`src/rtl/uart_rx_os16.sv`:
```
// uart_rx_os16: UART receiver, 16x oversampling, mid-bit sampling, start-bit glitch
// rejection, framing/parity/overrun detection, valid/ready byte output.
//
// Optional feature macro: UART_RX_PARITY_EN
//   defined   -> 8E1 frames, PARITY state present, parity_err reports even-parity mismatch
//   undefined -> 8N1 frames, no parity logic, parity_err tied to 0
//
// Parameters:
//   CLK_DIV      clock cycles per oversample tick (2..65535)
// Ports:
//   clock        system clock, rising edge
//   reset        asynchronous active-low reset
//   rx_in        serial line, asynchronous, idle high
//   rx_data      received byte
//   rx_valid     rx_data and error flags valid, held until accepted
//   rx_ready     consumer accepts when rx_valid & rx_ready
//   parity_err   even-parity mismatch for the held byte
//   frame_err    stop bit sampled low for the held byte
//   overrun_err  a frame completed while the previous byte was unaccepted (sticky)
//   busy         receiver FSM not idle
module uart_rx_os16 #(
  parameter int unsigned CLK_DIV = 326
) (
  input  logic       clock,
  input  logic       reset,
  input  logic       rx_in,
  output logic [7:0] rx_data,
  output logic       rx_valid,
  input  logic       rx_ready,
  output logic       parity_err,
  output logic       frame_err,
  output logic       overrun_err,
  output logic       busy
);

  localparam logic [15:0] PrescMax = 16'(CLK_DIV - 1);

`ifdef UART_RX_PARITY_EN
  typedef enum logic [2:0] {StIdle, StStart, StData, StParity, StStop} state_e;
`else
  typedef enum logic [1:0] {StIdle, StStart, StData, StStop} state_e;
`endif

  state_e state_q, state_d;

  logic        sync1_q, sync1_d;
  logic        sync2_q, sync2_d;
  logic        prev_q, prev_d;
  logic [15:0] presc_q, presc_d;
  logic [3:0]  tcnt_q, tcnt_d;
  logic [2:0]  bit_cnt_q, bit_cnt_d;
  logic [7:0]  shift_q, shift_d;
  logic [7:0]  rx_data_q, rx_data_d;
  logic        rx_valid_q, rx_valid_d;
  logic        frame_err_q, frame_err_d;
  logic        overrun_q, overrun_d;

  logic sample;
  logic fall;
  logic tick;
  logic mid_start;
  logic bit_end;
  logic frame_done;
  logic handshake;

  assign sample     = sync2_q;
  assign fall       = prev_q & ~sync2_q;
  assign tick       = (presc_q == PrescMax);
  assign mid_start  = tick & (tcnt_q == 4'd7);
  assign bit_end    = tick & (tcnt_q == 4'd15);
  assign frame_done = (state_q == StStop) & bit_end;
  assign handshake  = rx_valid_q & rx_ready;

  // State register
  always_ff @(posedge clock or negedge reset) begin
    if (!reset) begin
      state_q <= StIdle;
    end else begin
      state_q <= state_d;
    end
  end

  // Next-state logic
  always_comb begin
    state_d = state_q;
    case (state_q)
      StIdle:  if (fall) state_d = StStart;
      // Line back high at mid-start means a glitch: drop it silently.
      StStart: if (mid_start) state_d = sample ? StIdle : StData;
      StData: begin
        if (bit_end && (bit_cnt_q == 3'd7)) begin
`ifdef UART_RX_PARITY_EN
          state_d = StParity;
`else
          state_d = StStop;
`endif
        end
      end
`ifdef UART_RX_PARITY_EN
      StParity: if (bit_end) state_d = StStop;
`endif
      // Leave at mid-stop so a back-to-back start edge is not missed.
      StStop:  if (bit_end) state_d = StIdle;
      default: state_d = StIdle;
    endcase
  end

  // Output logic
  always_comb begin
    busy = (state_q != StIdle);
  end

`ifdef UART_RX_PARITY_EN
  logic perr_q, perr_d;
  logic parity_err_q, parity_err_d;

  always_comb begin
    perr_d = perr_q;
    if ((state_q == StParity) && bit_end) perr_d = ^{shift_q, sample};
    parity_err_d = parity_err_q;
    if (frame_done) parity_err_d = perr_q;
  end

  always_ff @(posedge clock or negedge reset) begin
    if (!reset) begin
      perr_q       <= 1'b0;
      parity_err_q <= 1'b0;
    end else begin
      perr_q       <= perr_d;
      parity_err_q <= parity_err_d;
    end
  end

  assign parity_err = parity_err_q;
`else
  assign parity_err = 1'b0;
`endif

  // Datapath next-state
  always_comb begin
    sync1_d = rx_in;
    sync2_d = sync1_q;
    prev_d  = sync2_q;

    presc_d = tick ? 16'd0 : presc_q + 16'd1;
    tcnt_d  = tick ? tcnt_q + 4'd1 : tcnt_q;
    // Realign the bit timing to the detected start edge.
    if ((state_q == StIdle) && fall) begin
      presc_d = 16'd0;
      tcnt_d  = 4'd0;
    end
    // Restart the tick count at mid-start so tick 15 lands mid-bit.
    if ((state_q == StStart) && mid_start && !sample) tcnt_d = 4'd0;

    bit_cnt_d = 3'd0;
    shift_d   = shift_q;
    if (state_q == StData) begin
      bit_cnt_d = bit_cnt_q;
      if (bit_end) begin
        bit_cnt_d = bit_cnt_q + 3'd1;
        shift_d   = {sample, shift_q[7:1]};
      end
    end

    rx_data_d   = rx_data_q;
    rx_valid_d  = rx_valid_q;
    frame_err_d = frame_err_q;
    overrun_d   = overrun_q;
    if (handshake) begin
      rx_valid_d = 1'b0;
      overrun_d  = 1'b0;
    end
    if (frame_done) begin
      rx_data_d   = shift_q;
      frame_err_d = ~sample;
      rx_valid_d  = 1'b1;
      // A simultaneous handshake frees the slot, so no overrun then.
      overrun_d   = rx_valid_q & ~rx_ready;
    end
  end

  always_ff @(posedge clock or negedge reset) begin
    if (!reset) begin
      sync1_q     <= 1'b1;
      sync2_q     <= 1'b1;
      prev_q      <= 1'b1;
      presc_q     <= 16'd0;
      tcnt_q      <= 4'd0;
      bit_cnt_q   <= 3'd0;
      shift_q     <= 8'h00;
      rx_data_q   <= 8'h00;
      rx_valid_q  <= 1'b0;
      frame_err_q <= 1'b0;
      overrun_q   <= 1'b0;
    end else begin
      sync1_q     <= sync1_d;
      sync2_q     <= sync2_d;
      prev_q      <= prev_d;
      presc_q     <= presc_d;
      tcnt_q      <= tcnt_d;
      bit_cnt_q   <= bit_cnt_d;
      shift_q     <= shift_d;
      rx_data_q   <= rx_data_d;
      rx_valid_q  <= rx_valid_d;
      frame_err_q <= frame_err_d;
      overrun_q   <= overrun_d;
    end
  end

  assign rx_data     = rx_data_q;
  assign rx_valid    = rx_valid_q;
  assign frame_err   = frame_err_q;
  assign overrun_err = overrun_q;

endmodule

```
`config.mk`:
```
export PLATFORM = asap7
export DESIGN_NAME = uart_rx_os16
export DESIGN_NICKNAME = d
export VERILOG_FILES = /design/src/rtl/uart_rx_os16.sv
export SDC_FILE = /design/constraint.sdc
export NUM_CORES = 1
export LEC_CHECK = 0
export ABC_AREA = 1
export BUFFER_PORTS_ARGS = -buffer_cell BUFx2_ASAP7_75t_R
export CORE_AREA = 1 1 9.2 9.4
export CORNER = TC
export CTS_CLUSTER_DIAMETER = 8
export CTS_CLUSTER_SIZE = 14
export DETAILED_ROUTE_END_ITERATION = 8
export DIE_AREA = 0 0 10.2 10.4
export MAX_ROUTING_LAYER = M5
export PLACE_DENSITY = 0.79
export SYNTH_ARGS = -nofsm -noshare
export SYNTH_HDL_FRONTEND = slang
export SYNTH_SLANG_ARGS = --single-unit
```
`constraint.sdc`:
```
# times in ps, capacitances in fF
create_clock -name clock -period 350 [get_ports clock]
set_clock_uncertainty 5 [all_clocks]
set_input_delay 35 -clock clock [delete_from_list [all_inputs] [get_ports clock]]
set_output_delay 35 -clock clock [all_outputs]
set_load 0.5 [all_outputs]
```
`asap7_excerpts/config.mk`:
```
# From asap7/config.mk (excerpt)
# A value set with ?= is a default, which the design's own settings replace.
export DONT_USE_CELLS          = *x1p*_ASAP7* *xp*_ASAP7*
export DONT_USE_CELLS          += SDF* ICG*
export PLACE_DENSITY ?= 0.60
export MIN_ROUTING_LAYER       ?= M2
export MIN_CLK_ROUTING_LAYER   ?= M4
export MAX_ROUTING_LAYER       ?= M7
```
`asap7_excerpts/tech.lef`:
```
# From asap7/lef/asap7_tech_1x_201209.lef (excerpt)
LAYER M1
  TYPE ROUTING ;
  DIRECTION VERTICAL ;
  PITCH 0.036 ;
  WIDTH 0.018 ;
END M1
LAYER M2
  TYPE ROUTING ;
  DIRECTION HORIZONTAL ;
  WIDTH 0.018 ;
  PITCH 0.045 0.036 ;
END M2
LAYER M3
  TYPE ROUTING ;
  DIRECTION VERTICAL ;
  PITCH 0.036 ;
  WIDTH 0.018 ;
END M3
LAYER M4
  TYPE ROUTING ;
  DIRECTION HORIZONTAL ;
  PITCH 0.048 ;
  WIDTH 0.024 ;
END M4
LAYER M5
  TYPE ROUTING ;
  DIRECTION VERTICAL ;
  PITCH 0.048 ;
  WIDTH 0.024 ;
END M5
LAYER M6
  TYPE ROUTING ;
  DIRECTION HORIZONTAL ;
  PITCH 0.064 ;
  WIDTH 0.032 ;
END M6
LAYER M7
  TYPE ROUTING ;
  DIRECTION VERTICAL ;
  PITCH 0.064 ;
  WIDTH 0.032 ;
  TYPE ROUTING ;
  DIRECTION VERTICAL ;
END M7
# From asap7/lef/asap7sc7p5t_28_R_1x_220121a.lef (excerpt)
SITE asap7sc7p5t
  CLASS CORE ;
  SIZE 0.054 BY 0.270 ;
END asap7sc7p5t
```
`asap7_excerpts/setRC.tcl`:
```
# From asap7/setRC.tcl (excerpt)
# kohm/um and fF/um, for estimates until the routed wires are extracted.
set_layer_rc -layer M2 -resistance 4.62311E-02 -capacitance 1.84542E-01
set_layer_rc -layer M3 -resistance 3.63251E-02 -capacitance 1.53955E-01
set_layer_rc -layer M4 -resistance 2.03083E-02 -capacitance 1.89434E-01
set_layer_rc -layer M5 -resistance 1.93005E-02 -capacitance 1.71593E-01
set_layer_rc -layer M6 -resistance 1.18619E-02 -capacitance 1.76146E-01
set_layer_rc -layer M7 -resistance 1.25311E-02 -capacitance 1.47030E-01
set_wire_rc -signal -resistance 3.23151E-02 -capacitance 1.73323E-01
set_wire_rc -clock -resistance 5.13971E-02 -capacitance 1.44549E-01
```
`asap7_excerpts/cells.lib`:
```
/* Parts of the Liberty data used for synthesis and timing (excerpt, values as in the source).
   Cells: for some kinds of gate, the type with the most total area after synthesis (run 1). It also
   covers part of the worst setup path after synthesis (run 1). Delay tables are given for some arcs
   of that path. Further tables are examples, with their first few index points only. Units and
   nominal conditions, the same in each file, are given once. Everything else is left out. */
/* asap7/lib/NLDM/asap7sc7p5t_AO_RVT_TT_nldm_211120.lib.gz */
library (asap7sc7p5t_AO_RVT_TT_nldm_211120) {
  delay_model : table_lookup;
  capacitive_load_unit (1,ff);
  leakage_power_unit : "1pW";
  time_unit : "1ps";
  voltage_unit : "1V";
  input_threshold_pct_fall : 50;
  input_threshold_pct_rise : 50;
  nom_temperature : 25;
  nom_voltage : 0.7;
  output_threshold_pct_fall : 50;
  output_threshold_pct_rise : 50;
  slew_lower_threshold_pct_fall : 10;
  slew_lower_threshold_pct_rise : 10;
  slew_upper_threshold_pct_fall : 90;
  slew_upper_threshold_pct_rise : 90;
  operating_conditions (PVT_0P7V_25C) {
    process : 1;
    temperature : 25;
    voltage : 0.7;
  }
  cell (AO21x1_ASAP7_75t_R) {
    area : 0.08748;
    leakage_power () {
      value : 121.333;
    }
    pin (Y) {
      direction : output;
      function : "(A1 * A2) + (B)";
    }
    pin (A1) {
      direction : input;
      capacitance : 0.556025;
    }
    pin (A2) {
      direction : input;
      capacitance : 0.57002;
    }
    pin (B) {
      direction : input;
      capacitance : 0.570737;
    }
  }
}
/* asap7/lib/NLDM/asap7sc7p5t_INVBUF_RVT_TT_nldm_220122.lib.gz */
library (asap7sc7p5t_INVBUF_RVT_TT_nldm_211120) {
  cell (INVx1_ASAP7_75t_R) {
    area : 0.04374;
    leakage_power () {
      value : 51.1588;
    }
    pin (Y) {
      direction : output;
      function : "!A";
    }
    pin (A) {
      direction : input;
      capacitance : 0.619928;
    }
  }
}
/* asap7/lib/NLDM/asap7sc7p5t_SEQ_RVT_TT_nldm_220123.lib */
library (asap7sc7p5t_SEQ_RVT_TT_nldm_220123) {
  lu_table_template (delay_template_7x7) {
    variable_1 : input_net_transition;
    variable_2 : total_output_net_capacitance;
  }
  power_lut_template (passive_power_template_7x1) {
    variable_1 : input_transition_time;
  }
  cell (DFFASRHQNx1_ASAP7_75t_R) {
    area : 0.37908;
    leakage_power () {
      value : 288.555;
    }
    pin (QN) {
      direction : output;
      function : "IQN";
      timing () {
        related_pin : "CLK";
        timing_sense : non_unate;
        timing_type : rising_edge;
        cell_fall (delay_template_7x7) {
          index_1 ("5, 10, 20, 40, 80, 160, 320");
          index_2 ("0.72, 1.44, 2.88, 5.76, 11.52, 23.04, 46.08");
          values ( \
            "52.3163, 58.133, 67.2161, 80.6453, 102.26, 141.037, 216.121", \
            "54.0278, 59.8579, 68.9454, 82.3745, 103.994, 142.767, 217.848", \
            "57.3852, 63.2169, 72.3062, 85.7377, 107.359, 146.133, 221.215", \
            "63.0432, 68.8819, 77.9739, 91.4094, 113.046, 151.79, 226.828", \
            "71.2421, 77.1001, 86.1947, 99.6339, 121.274, 160.028, 235.072", \
            "82.509, 88.3227, 97.4044, 110.844, 132.466, 171.227, 246.26", \
            "97.6352, 103.419, 112.47, 125.896, 147.549, 186.348, 261.403" \
          );
        }
      }
    }
    pin (CLK) {
      direction : input;
      capacitance : 0.462899;
      internal_power () {
        when : "(!D * !RESETN * !SETN * !QN)";
        rise_power (passive_power_template_7x1) {
          index_1 ("5, 10, 20");
          values ( \
            "0.267014, 0.264108, 0.259228" \
          );
        }
      }
    }
    pin (D) {
      direction : input;
      capacitance : 0.561679;
    }
    pin (RESETN) {
      direction : input;
      capacitance : 0.73979;
    }
    pin (SETN) {
      direction : input;
      capacitance : 1.07945;
    }
    ff (IQN,IQNN) {
      clear : "!SETN";
      clocked_on : "CLK";
      next_state : "!D";
      preset : "!RESETN";
    }
  }
}
/* asap7/lib/NLDM/asap7sc7p5t_SIMPLE_RVT_TT_nldm_211120.lib.gz */
library (asap7sc7p5t_SIMPLE_RVT_TT_nldm_211120) {
  lu_table_template (delay_template_7x7_x1) {
    variable_1 : input_net_transition;
    variable_2 : total_output_net_capacitance;
  }
  cell (NAND2x1_ASAP7_75t_R) {
    area : 0.08748;
    leakage_power () {
      value : 91.2355;
    }
    pin (Y) {
      direction : output;
      function : "(!A) + (!B)";
    }
    pin (A) {
      direction : input;
      capacitance : 0.990183;
    }
    pin (B) {
      direction : input;
      capacitance : 0.990331;
    }
  }
  cell (NAND3x2_ASAP7_75t_R) {
    area : 0.2916;
    pin (Y) {
      direction : output;
      function : "(!A) + (!B) + (!C)";
      timing () {
        related_pin : "B";
        timing_sense : negative_unate;
        timing_type : combinational;
        cell_rise (delay_template_7x7_x1) {
          index_1 ("5, 10, 20, 40, 80, 160, 320");
          index_2 ("1.44, 2.88, 5.76, 11.52, 23.04, 46.08, 92.16");
          values ( \
            "12.5566, 15.6118, 21.5359, 33.1688, 56.2466, 102.274, 194.247", \
            "14.2226, 17.2823, 23.2594, 34.9479, 57.9799, 104.003, 195.996", \
            "17.7702, 20.8976, 26.8154, 38.4774, 61.6238, 107.719, 199.506", \
            "23.8288, 27.7696, 34.2778, 45.954, 69.0456, 115.086, 206.636", \
            "32.7911, 37.8482, 46.7584, 60.8962, 84.2731, 129.578, 221.84", \
            "45.7105, 52.463, 64.6676, 83.5787, 113.244, 160.205, 251.754", \
            "65.3356, 74.6282, 90.7735, 115.779, 157.229, 218.026, 312.83" \
          );
        }
      }
    }
    pin (A) {
      direction : input;
      capacitance : 2.64384;
    }
    pin (B) {
      direction : input;
      capacitance : 2.58437;
    }
    pin (C) {
      direction : input;
      capacitance : 2.38467;
    }
  }
  cell (NOR2x1_ASAP7_75t_R) {
    area : 0.08748;
    leakage_power () {
      value : 82.0628;
    }
    pin (Y) {
      direction : output;
      function : "(!A * !B)";
    }
    pin (A) {
      direction : input;
      capacitance : 1.00136;
    }
    pin (B) {
      direction : input;
      capacitance : 1.01718;
    }
  }
  cell (NOR2x2_ASAP7_75t_R) {
    area : 0.1458;
    pin (Y) {
      direction : output;
      function : "(!A * !B)";
      timing () {
        related_pin : "B";
        timing_sense : negative_unate;
        timing_type : combinational;
        cell_fall (delay_template_7x7_x1) {
          index_1 ("5, 10, 20, 40, 80, 160, 320");
          index_2 ("1.44, 2.88, 5.76, 11.52, 23.04, 46.08, 92.16");
          values ( \
            "7.57852, 10.0167, 14.8267, 24.2517, 43.0262, 80.4816, 155.398", \
            "9.17407, 11.6296, 16.5004, 25.9813, 44.7766, 82.1907, 157.094", \
            "11.8038, 14.945, 20.0166, 29.4381, 48.2054, 85.619, 160.568", \
            "15.4181, 19.7415, 26.3428, 36.6075, 55.2911, 92.6431, 167.442", \
            "20.3562, 26.1443, 35.2838, 48.8873, 69.9344, 107.437, 181.927", \
            "27.1927, 35.0518, 47.4939, 66.1956, 94.2054, 136.107, 210.979", \
            "36.7279, 47.3142, 63.9741, 89.743, 127.333, 184.934, 269.099" \
          );
        }
      }
    }
    pin (A) {
      direction : input;
      capacitance : 1.93079;
    }
    pin (B) {
      direction : input;
      capacitance : 2.05083;
    }
  }
}
```
# The excerpt's cells in the synthesized netlist (run 1)
# synth_cells_by_type
lib_cell	n	area_um2
DFFASRHQNx1	47	17.817
NOR2x1	42	3.674
NAND2x1	31	2.712
AO21x1	22	1.925
INVx1	44	1.925
NOR2x2	5	0.729
NAND3x2	1	0.292
other types (26)	92	10.119
total	284	39.191

# Cell delays on the worst setup path before layout (run 1)
# No wires, ideal clock.
# synth_path_start
path_kind	flip-flop to flip-flop
launch_clk_at_ps	0.0
# synth_arcs
lib_cell	pins	edges	in_slew_ps	fanout	output_load_fF	arc_delay_ps	out_arrival_ps
DFFASRHQNx1	CLK -> QN	rise -> fall	0.0	5	5.35	77.0	77.0
INVx4	A -> Y	fall -> rise	53.8	3	3.60	18.2	95.2
NOR2x2	B -> Y	rise -> fall	20.9	1	1.85	12.9	108.1
NAND2x2	A -> Y	fall -> rise	20.4	1	2.05	17.1	125.2
NOR2x2	B -> Y	rise -> fall	18.2	2	3.05	14.6	139.8
NAND3x2	B -> Y	fall -> rise	17.8	5	6.71	28.0	167.8
NOR2x2	B -> Y	rise -> fall	43.4	10	11.75	38.0	205.8
BUFx12f	A -> Y	fall -> fall	49.1	10	6.10	29.6	235.4
OAI21x1	A2 -> Y	fall -> rise	10.3	1	0.56	11.1	246.5
# synth_path_end
arrival_time_ps	246.5
required_time_ps	318.1
setup_slack_ps	71.6

==> flow_summary.ini, run 1 <==
[synthesis]
ys_ff_latch = 47
synth_top_area_cell = DFFASRHQNx1
netlist_area_sq_um = 39.19
syn_area_per_cell_sq_um = 0.1380
synth.distinct_cells = 33
async_flop_share = 1.000
synth_top_area_frac = 0.4546
synth_seq_area_share = 0.4546
netlist_top_cells_count = DFFASRHQNx1, INVx1, NOR2x1
synth_cells = 284
yosysWarnings = 1
yosysMostFrequentCell = DFFASRHQNx1
synth_flop_cell = DFFASRHQNx1
synthTopCellsByArea = DFFASRHQNx1, NOR2x1, NAND2x1

[detailed_routing]
drc = 0
wl_um = 590
ant_nets = 0
vias = 2439
wl_per_cell_um = 1.429
drt-initial-drc-count = 30
wl_m4_um = 47
firstDrtPassIters = 3
m3_wirelength_um = 312
wl_m2_um = 219
vias_per_cell = 5.906

[clocking]
clkLatencyLatePin_ps = 59
cts-root-buf = BUFx2
cts_buffer_depth = 2
cts_tree = done
path_clk_slew_ps = 47
cts_max_level = 2
cts_resized = 0
cts_buffers = 5
clock_sinks = 47

[global_route]
grt_max_degree = 31
track_usage = 0.09658
grt_overflow_total = 0
grt_pass1_wl_mm = 1.023
grt_pass1_vias = 2333

[place]
gp_congestion = 0.5850
pre_cts_ws_ps = 52.20
hpwl_um = 454.4
port-buffer-count = 15

[power]
finalPower_w = 0.0003465
p_leak_nw = 30.63
p_per_area_nw_per_um2 = 7776
ir_drop_mv = 2.526

[sta]
setup_tns_ps = 0
max_freq_ghz = 3.271
tightest_slew_ps = 137.1
rsz0062_at_grt = no
setup_viol = 0
fin_crit_ps = 305.7
worst_slack_ps = 44.29
drv_slew = 0
hold_viol_final = 0
relSlewSlack = 0.5717
fin_crit_sh = 0.8735

[cells_and_area]
nNetsFinal = 356
fillCellCount = 360
diodes = 0
multi_input_area_sq_um = 18.09
final_layout_size_suffix_gt1_frac = 0.1955
seq_area_sq_um = 17.82
syn_to_final_growth_pct = 13.69

[die]
num_rows = 30
coreArea_sq_um = 66.05
die-area_sq_um = 106.1
die_w_um = 10.20
initial_utilization = 0.5934
die_h_um = 10.40
ios = 17

[setup_path]
start_kind = register
cp_data_required_time_ps = 389
worstSetupPathType = register to register
worst-path-max-fanout = 10
r2r_cells = 8
cp-end-kind = register
worstPathArrival_ps = 345

[run]
cap_violations = 0

[hold_path]
min_path_type = input pin to asynchronous set/reset pin

[run_status]
outcome = complete, no violations
## cell usage in the layout, fill, tap and decap left out
cell,Yosys,routed
BUFx2,2,25
AO21x1,22,22
AND4x1,4,4
AO31x2,1,1
INVx1,44,44
INVx5,1,1
NOR2x2,5,5
NAND2x2,4,4
OR3x1,3,3
NOR3x1,3,3
TIELOx1,1,1
DFFASRHQNx1,47,47
BUFx3,2,2
OAI21x1,10,10
AND4x2,1,1
AOI21x1,12,12
OA21x2,3,3
AO21x2,11,11
CKINVDCx5p33,0,1
OAI22x1,1,1
INVx3,2,3
INVx4,1,2
AND2x4,1,1
NAND2x1,31,31
NAND3x2,1,1
INVx2,1,1
OR2x2,1,1
NAND3x1,4,4
TIEHIx1,1,47
AND2x2,6,6
NOR2x1,42,42
AND3x1,13,13
## layer usage
metal  track usage  vias up  part of all wire
M1               -      976                 -
M2          0.1675     1356              0.37
M3          0.1549       95              0.53
M4         0.02162       12             0.080
M5         0.01764        0             0.019
M6               -        0                 0
M7               -        -                 0
## cell type report
type | count | area share
Clock buffer | 5 | 0.008181
Clock inverter | 3 | 0.01080
Inverter | 49 | 0.05203
Multi-Input combinational cell | 179 | 0.4061
Sequential cell | 47 | 0.3999
Tap cell | 60 | 0.03927
Tie cell | 48 | 0.04712
Timing Repair Buffer | 22 | 0.03665
## critical path, stage by stage, from the launching register on
cell and delay (ps):
DFFASRHQNx1 93, INVx4 19, NOR2x2 13, NAND2x2 17
NOR2x2 15, AO21x1 54, INVx5 27, AND2x2 24
AND2x2 19
## per-stage QoR
stage                       util  instances  instance area [sq um]  hold slack, ps
after floorplan                -        330                  41.20           3.332
after global placement    0.6563        400                  43.35           35.37
after detailed placement  0.6563        400                  43.35           35.50
after CTS                 0.6735        412                  44.48          0.4140
after global routing      0.6746        413                  44.56           4.943
final                     0.6746        413                  44.56          0.7351
## what timing repair did
item | 4_1_cts | 5_1_grt
setup buffers | 0 | 0
hold endpoints to repair | 27 | 1
hold buffers | 4 | 1
## worst paths after layout
path,startpoint,to,slack (ps)
max reg2reg,presc_q[1],presc_q[9],44
min in group clock,rx_in,sync1_q,15
min reg2reg,sync1_q,prev_d,40
min,reset,presc_q[9],0.7
max in group asynchronous,reset,shift_q[2],242
max,presc_q[1],presc_q[9],44
## cell families after synthesis
family	Yosys count	synth area share
AOI/OAI and AO/OA	60	0.1607
buffers and inverters	56	0.08147
DFF	47	0.4546
other	2	0.002232
and+or+nand+nor	119	0.3010
## flip-flops by register name, summed over array words and instances, names as in the netlist
name / cells
state_q: 2
rx_valid: 1
sync1_q: 1
shift_q: 8
tcnt_q: 4
overrun_err: 1
bit_cnt_q: 3
prev_d: 1
frame_err: 1
rx_data: 8
presc_q: 16
prev_q: 1
## where the power goes
group	switching (W)	internal, W	total (W)
combinational	0.0000797	0.0000476	0.000127
sequential	0.0000250	0.000118	0.000143
clock	0.0000563	0.0000196	0.0000759
Power figures use the tool's default switching activity.
==> inputs of run 2 (changes only) <==
Settings changed: BUFFER_PORTS_ARGS -buffer_cell BUFx2_ASAP7_75t_R to -buffer_cell BUFx4_ASAP7_75t_R, CELL_PAD_IN_SITES_DETAIL_PLACEMENT set to 1, CELL_PAD_IN_SITES_GLOBAL_PLACEMENT set to 1, CORE_AREA 1 1 9.2 9.4 to 1 1 10.1 10.3, DIE_AREA 0 0 10.2 10.4 to 0 0 11.1 11.3, PLACE_DENSITY 0.79 to not set, PLACE_DENSITY_LB_ADDON set to 0.1.
==> run 2 against run 1 <==
  * Largest cell class unchanged
  * Highest routed layer unchanged
  * Final area grew 0.72%
  * Sequential cell count did not move
  * Global-route usage fell by 0.60 points
  * Fmax down 2.3%
  * Register-to-register slack worse by 7 ps
  * Count of clock-buffer cells in the layout stayed put
  * Cell count is 1.5% higher
  * Sequential share of layout area shrank 0.29 points
  * Non-clock buffer count decreased by 2
  * Via count grew 0.70%
==> flow_summary.ini, run 2 (synthesis results as in run 1) <==
[clocking]
cts_max_level = 2
cts_tree = done
path_clk_slew_ps = 48
clkLatencyLatePin_ps = 59
clock_sinks = 47
cts_buffers = 5
cts-root-buf = BUFx2
cts_resized = 0
cts_buffer_depth = 2

[sta]
worst_slack_ps = 37.08
setup_viol = 0
fin_crit_sh = 0.8940
setup_tns_ps = 0
rsz0062_at_grt = no
max_freq_ghz = 3.196
relSlewSlack = 0.6377
fin_crit_ps = 312.9
hold_viol_final = 0
drv_slew = 0
tightest_slew_ps = 115.9

[place]
gp_congestion = 0.5444
port-buffer-count = 15
hpwl_um = 498.5
pre_cts_ws_ps = 45.32

[cells_and_area]
mostFrequentLayoutCells = DFFASRHQNx1, TIEHIx1, INVx1
nNetsFinal = 354
largest_register_ffs = 16
final_layout_size_suffix_gt1_frac = 0.1909
syn_to_final_growth_pct = 14.51
diodes = 0
regMostFlops = presc_q

[die]
initial_utilization = 0.4706
num_rows = 34
die_h_um = 11.30
die-area_sq_um = 125.4
coreArea_sq_um = 83.28
die_w_um = 11.10
ios = 17

[detailed_routing]
wl_um = 657
vias_per_cell = 5.862
drc = 0
ant_nets = 0
wl_per_cell_um = 1.568
firstDrtPassIters = 3
vias = 2456
drt-initial-drc-count = 54

[setup_path]
crit_path_cell_trace = INVx4 > NOR2x2 > NAND2x2 > NOR2x2 > AO21x1 > INVx5 > AND2x2 > AND2x2
critPathMaxStageDelay_ps = 93
critPathBufInv = 2
worstSetupPathType = register to register
slowest_stage = DFFASRHQNx1
crit_family = flip-flops
cp-end-kind = register
worstPathArrival_ps = 351
cp_data_required_time_ps = 388
worst-path-max-fanout = 10
start_kind = register
worstSetupStartpoint = presc_q[1]
reg2reg_from = presc_q[1]

[hold_path]
min-delay-start = rx_ready
min_path_type = input pin to register

[global_route]
grt_overflow_total = 0
grt_pass1_vias = 2438
grt_max_degree = 48
grt_pass1_wl_mm = 1.133
track_usage = 0.09060

[power]
power_frac_comb = 0.371
p_clk_frac = 0.221
ir_drop_mv = 2.037
sequentialPowerShare = 0.408
switchingPower_w = 0.0001629
p_per_area_nw_per_um2 = 7798
swShare = 0.4654
p_int_w = 0.0001871
p_leak_nw = 31.79

[run]
cap_violations = 0

[run_status]
outcome = complete, no violations
## run 2: cell types whose count changed in the layout (fill, tap and decap cells not counted), sizes merged
cell | before | now
BUF | 27 | 25
INV | 51 | 52
CKINVDC | 1 | 0
## run 2: power by group through the flow
stage | sequential (W) | combinational, W | clock [W]
2_1_floorplan | 0.000141 | 0.000118 | 0
3_3_place_gp | 0.000147 | 0.000128 | 0
3_5_place_dp | 0.000147 | 0.000129 | 0
4_1_cts | 0.000143 | 0.000130 | 0.0000794
5_1_grt | 0.000145 | 0.000137 | 0.0000830
6_report | 0.000143 | 0.000130 | 0.0000775
## run 2: routing by layer
layer / up-vias / global-route usage / wire length [um]
M2: 1392 / 0.1511 / 259
M4: 12 / 0.01485 / 34
M5: 0 / 0.01570 / 10
M7: - / - / 0
M6: 0 / - / 0
M3: 80 / 0.1540 / 352
M1: 972 / - / -
## run 2: final cells by class
cell class | count | area, sq um
Fill cell | 586 | 38.40
Multi-Input combinational cell | 179 | 18.09
Sequential cell | 47 | 17.82
Inverter | 49 | 2.318
Tie cell | 48 | 2.100
Tap cell | 68 | 1.983
Timing Repair Buffer | 20 | 1.910
Clock buffer | 5 | 0.3645
Clock inverter | 3 | 0.2916
## run 2: worst paths after layout
| kind | to | slack (ps) | depth (start not counted) |
|---|---|---|---|
| max in group asynchronous | prev_d | 256 | 3 |
| min in group asynchronous | rx_data[5] | 14 | 3 |
| setup reg to reg | presc_q[9] | 37 | 8 |
| setup / recovery | presc_q[9] | 37 | 8 |
| hold reg to reg | prev_d | 40 | 1 |
| hold / removal | rx_valid | 6 | 3 |
## run 2: worst reg2reg max path: stages (launching register included)
cell and delay, ps:
DFFASRHQNx1 93, INVx4 20, NOR2x2 14, NAND2x2 17, NOR2x2 16, AO21x1 58
INVx5 31, AND2x2 26, AND2x2 19
## run 2: what timing repair did
item,CTS,global route
endpoints found under the hold margin,45,15
hold buffers,3,1
setup buffers,0,0
## run 2: metrics by stage
step	util	area (sq um)	instances	total power (W)	hold WS, ps
2_1_floorplan	-	41.20	330	0.0002586	3.332
3_3_place_gp	0.5275	43.93	407	0.0002751	41.72
3_5_place_dp	0.5275	43.93	407	0.0002762	42.38
4_1_cts	0.5380	44.80	418	0.0003525	0.6433
5_1_grt	0.5389	44.88	419	0.0003642	2.069
6_report	0.5389	44.88	419	0.0003500	6.440
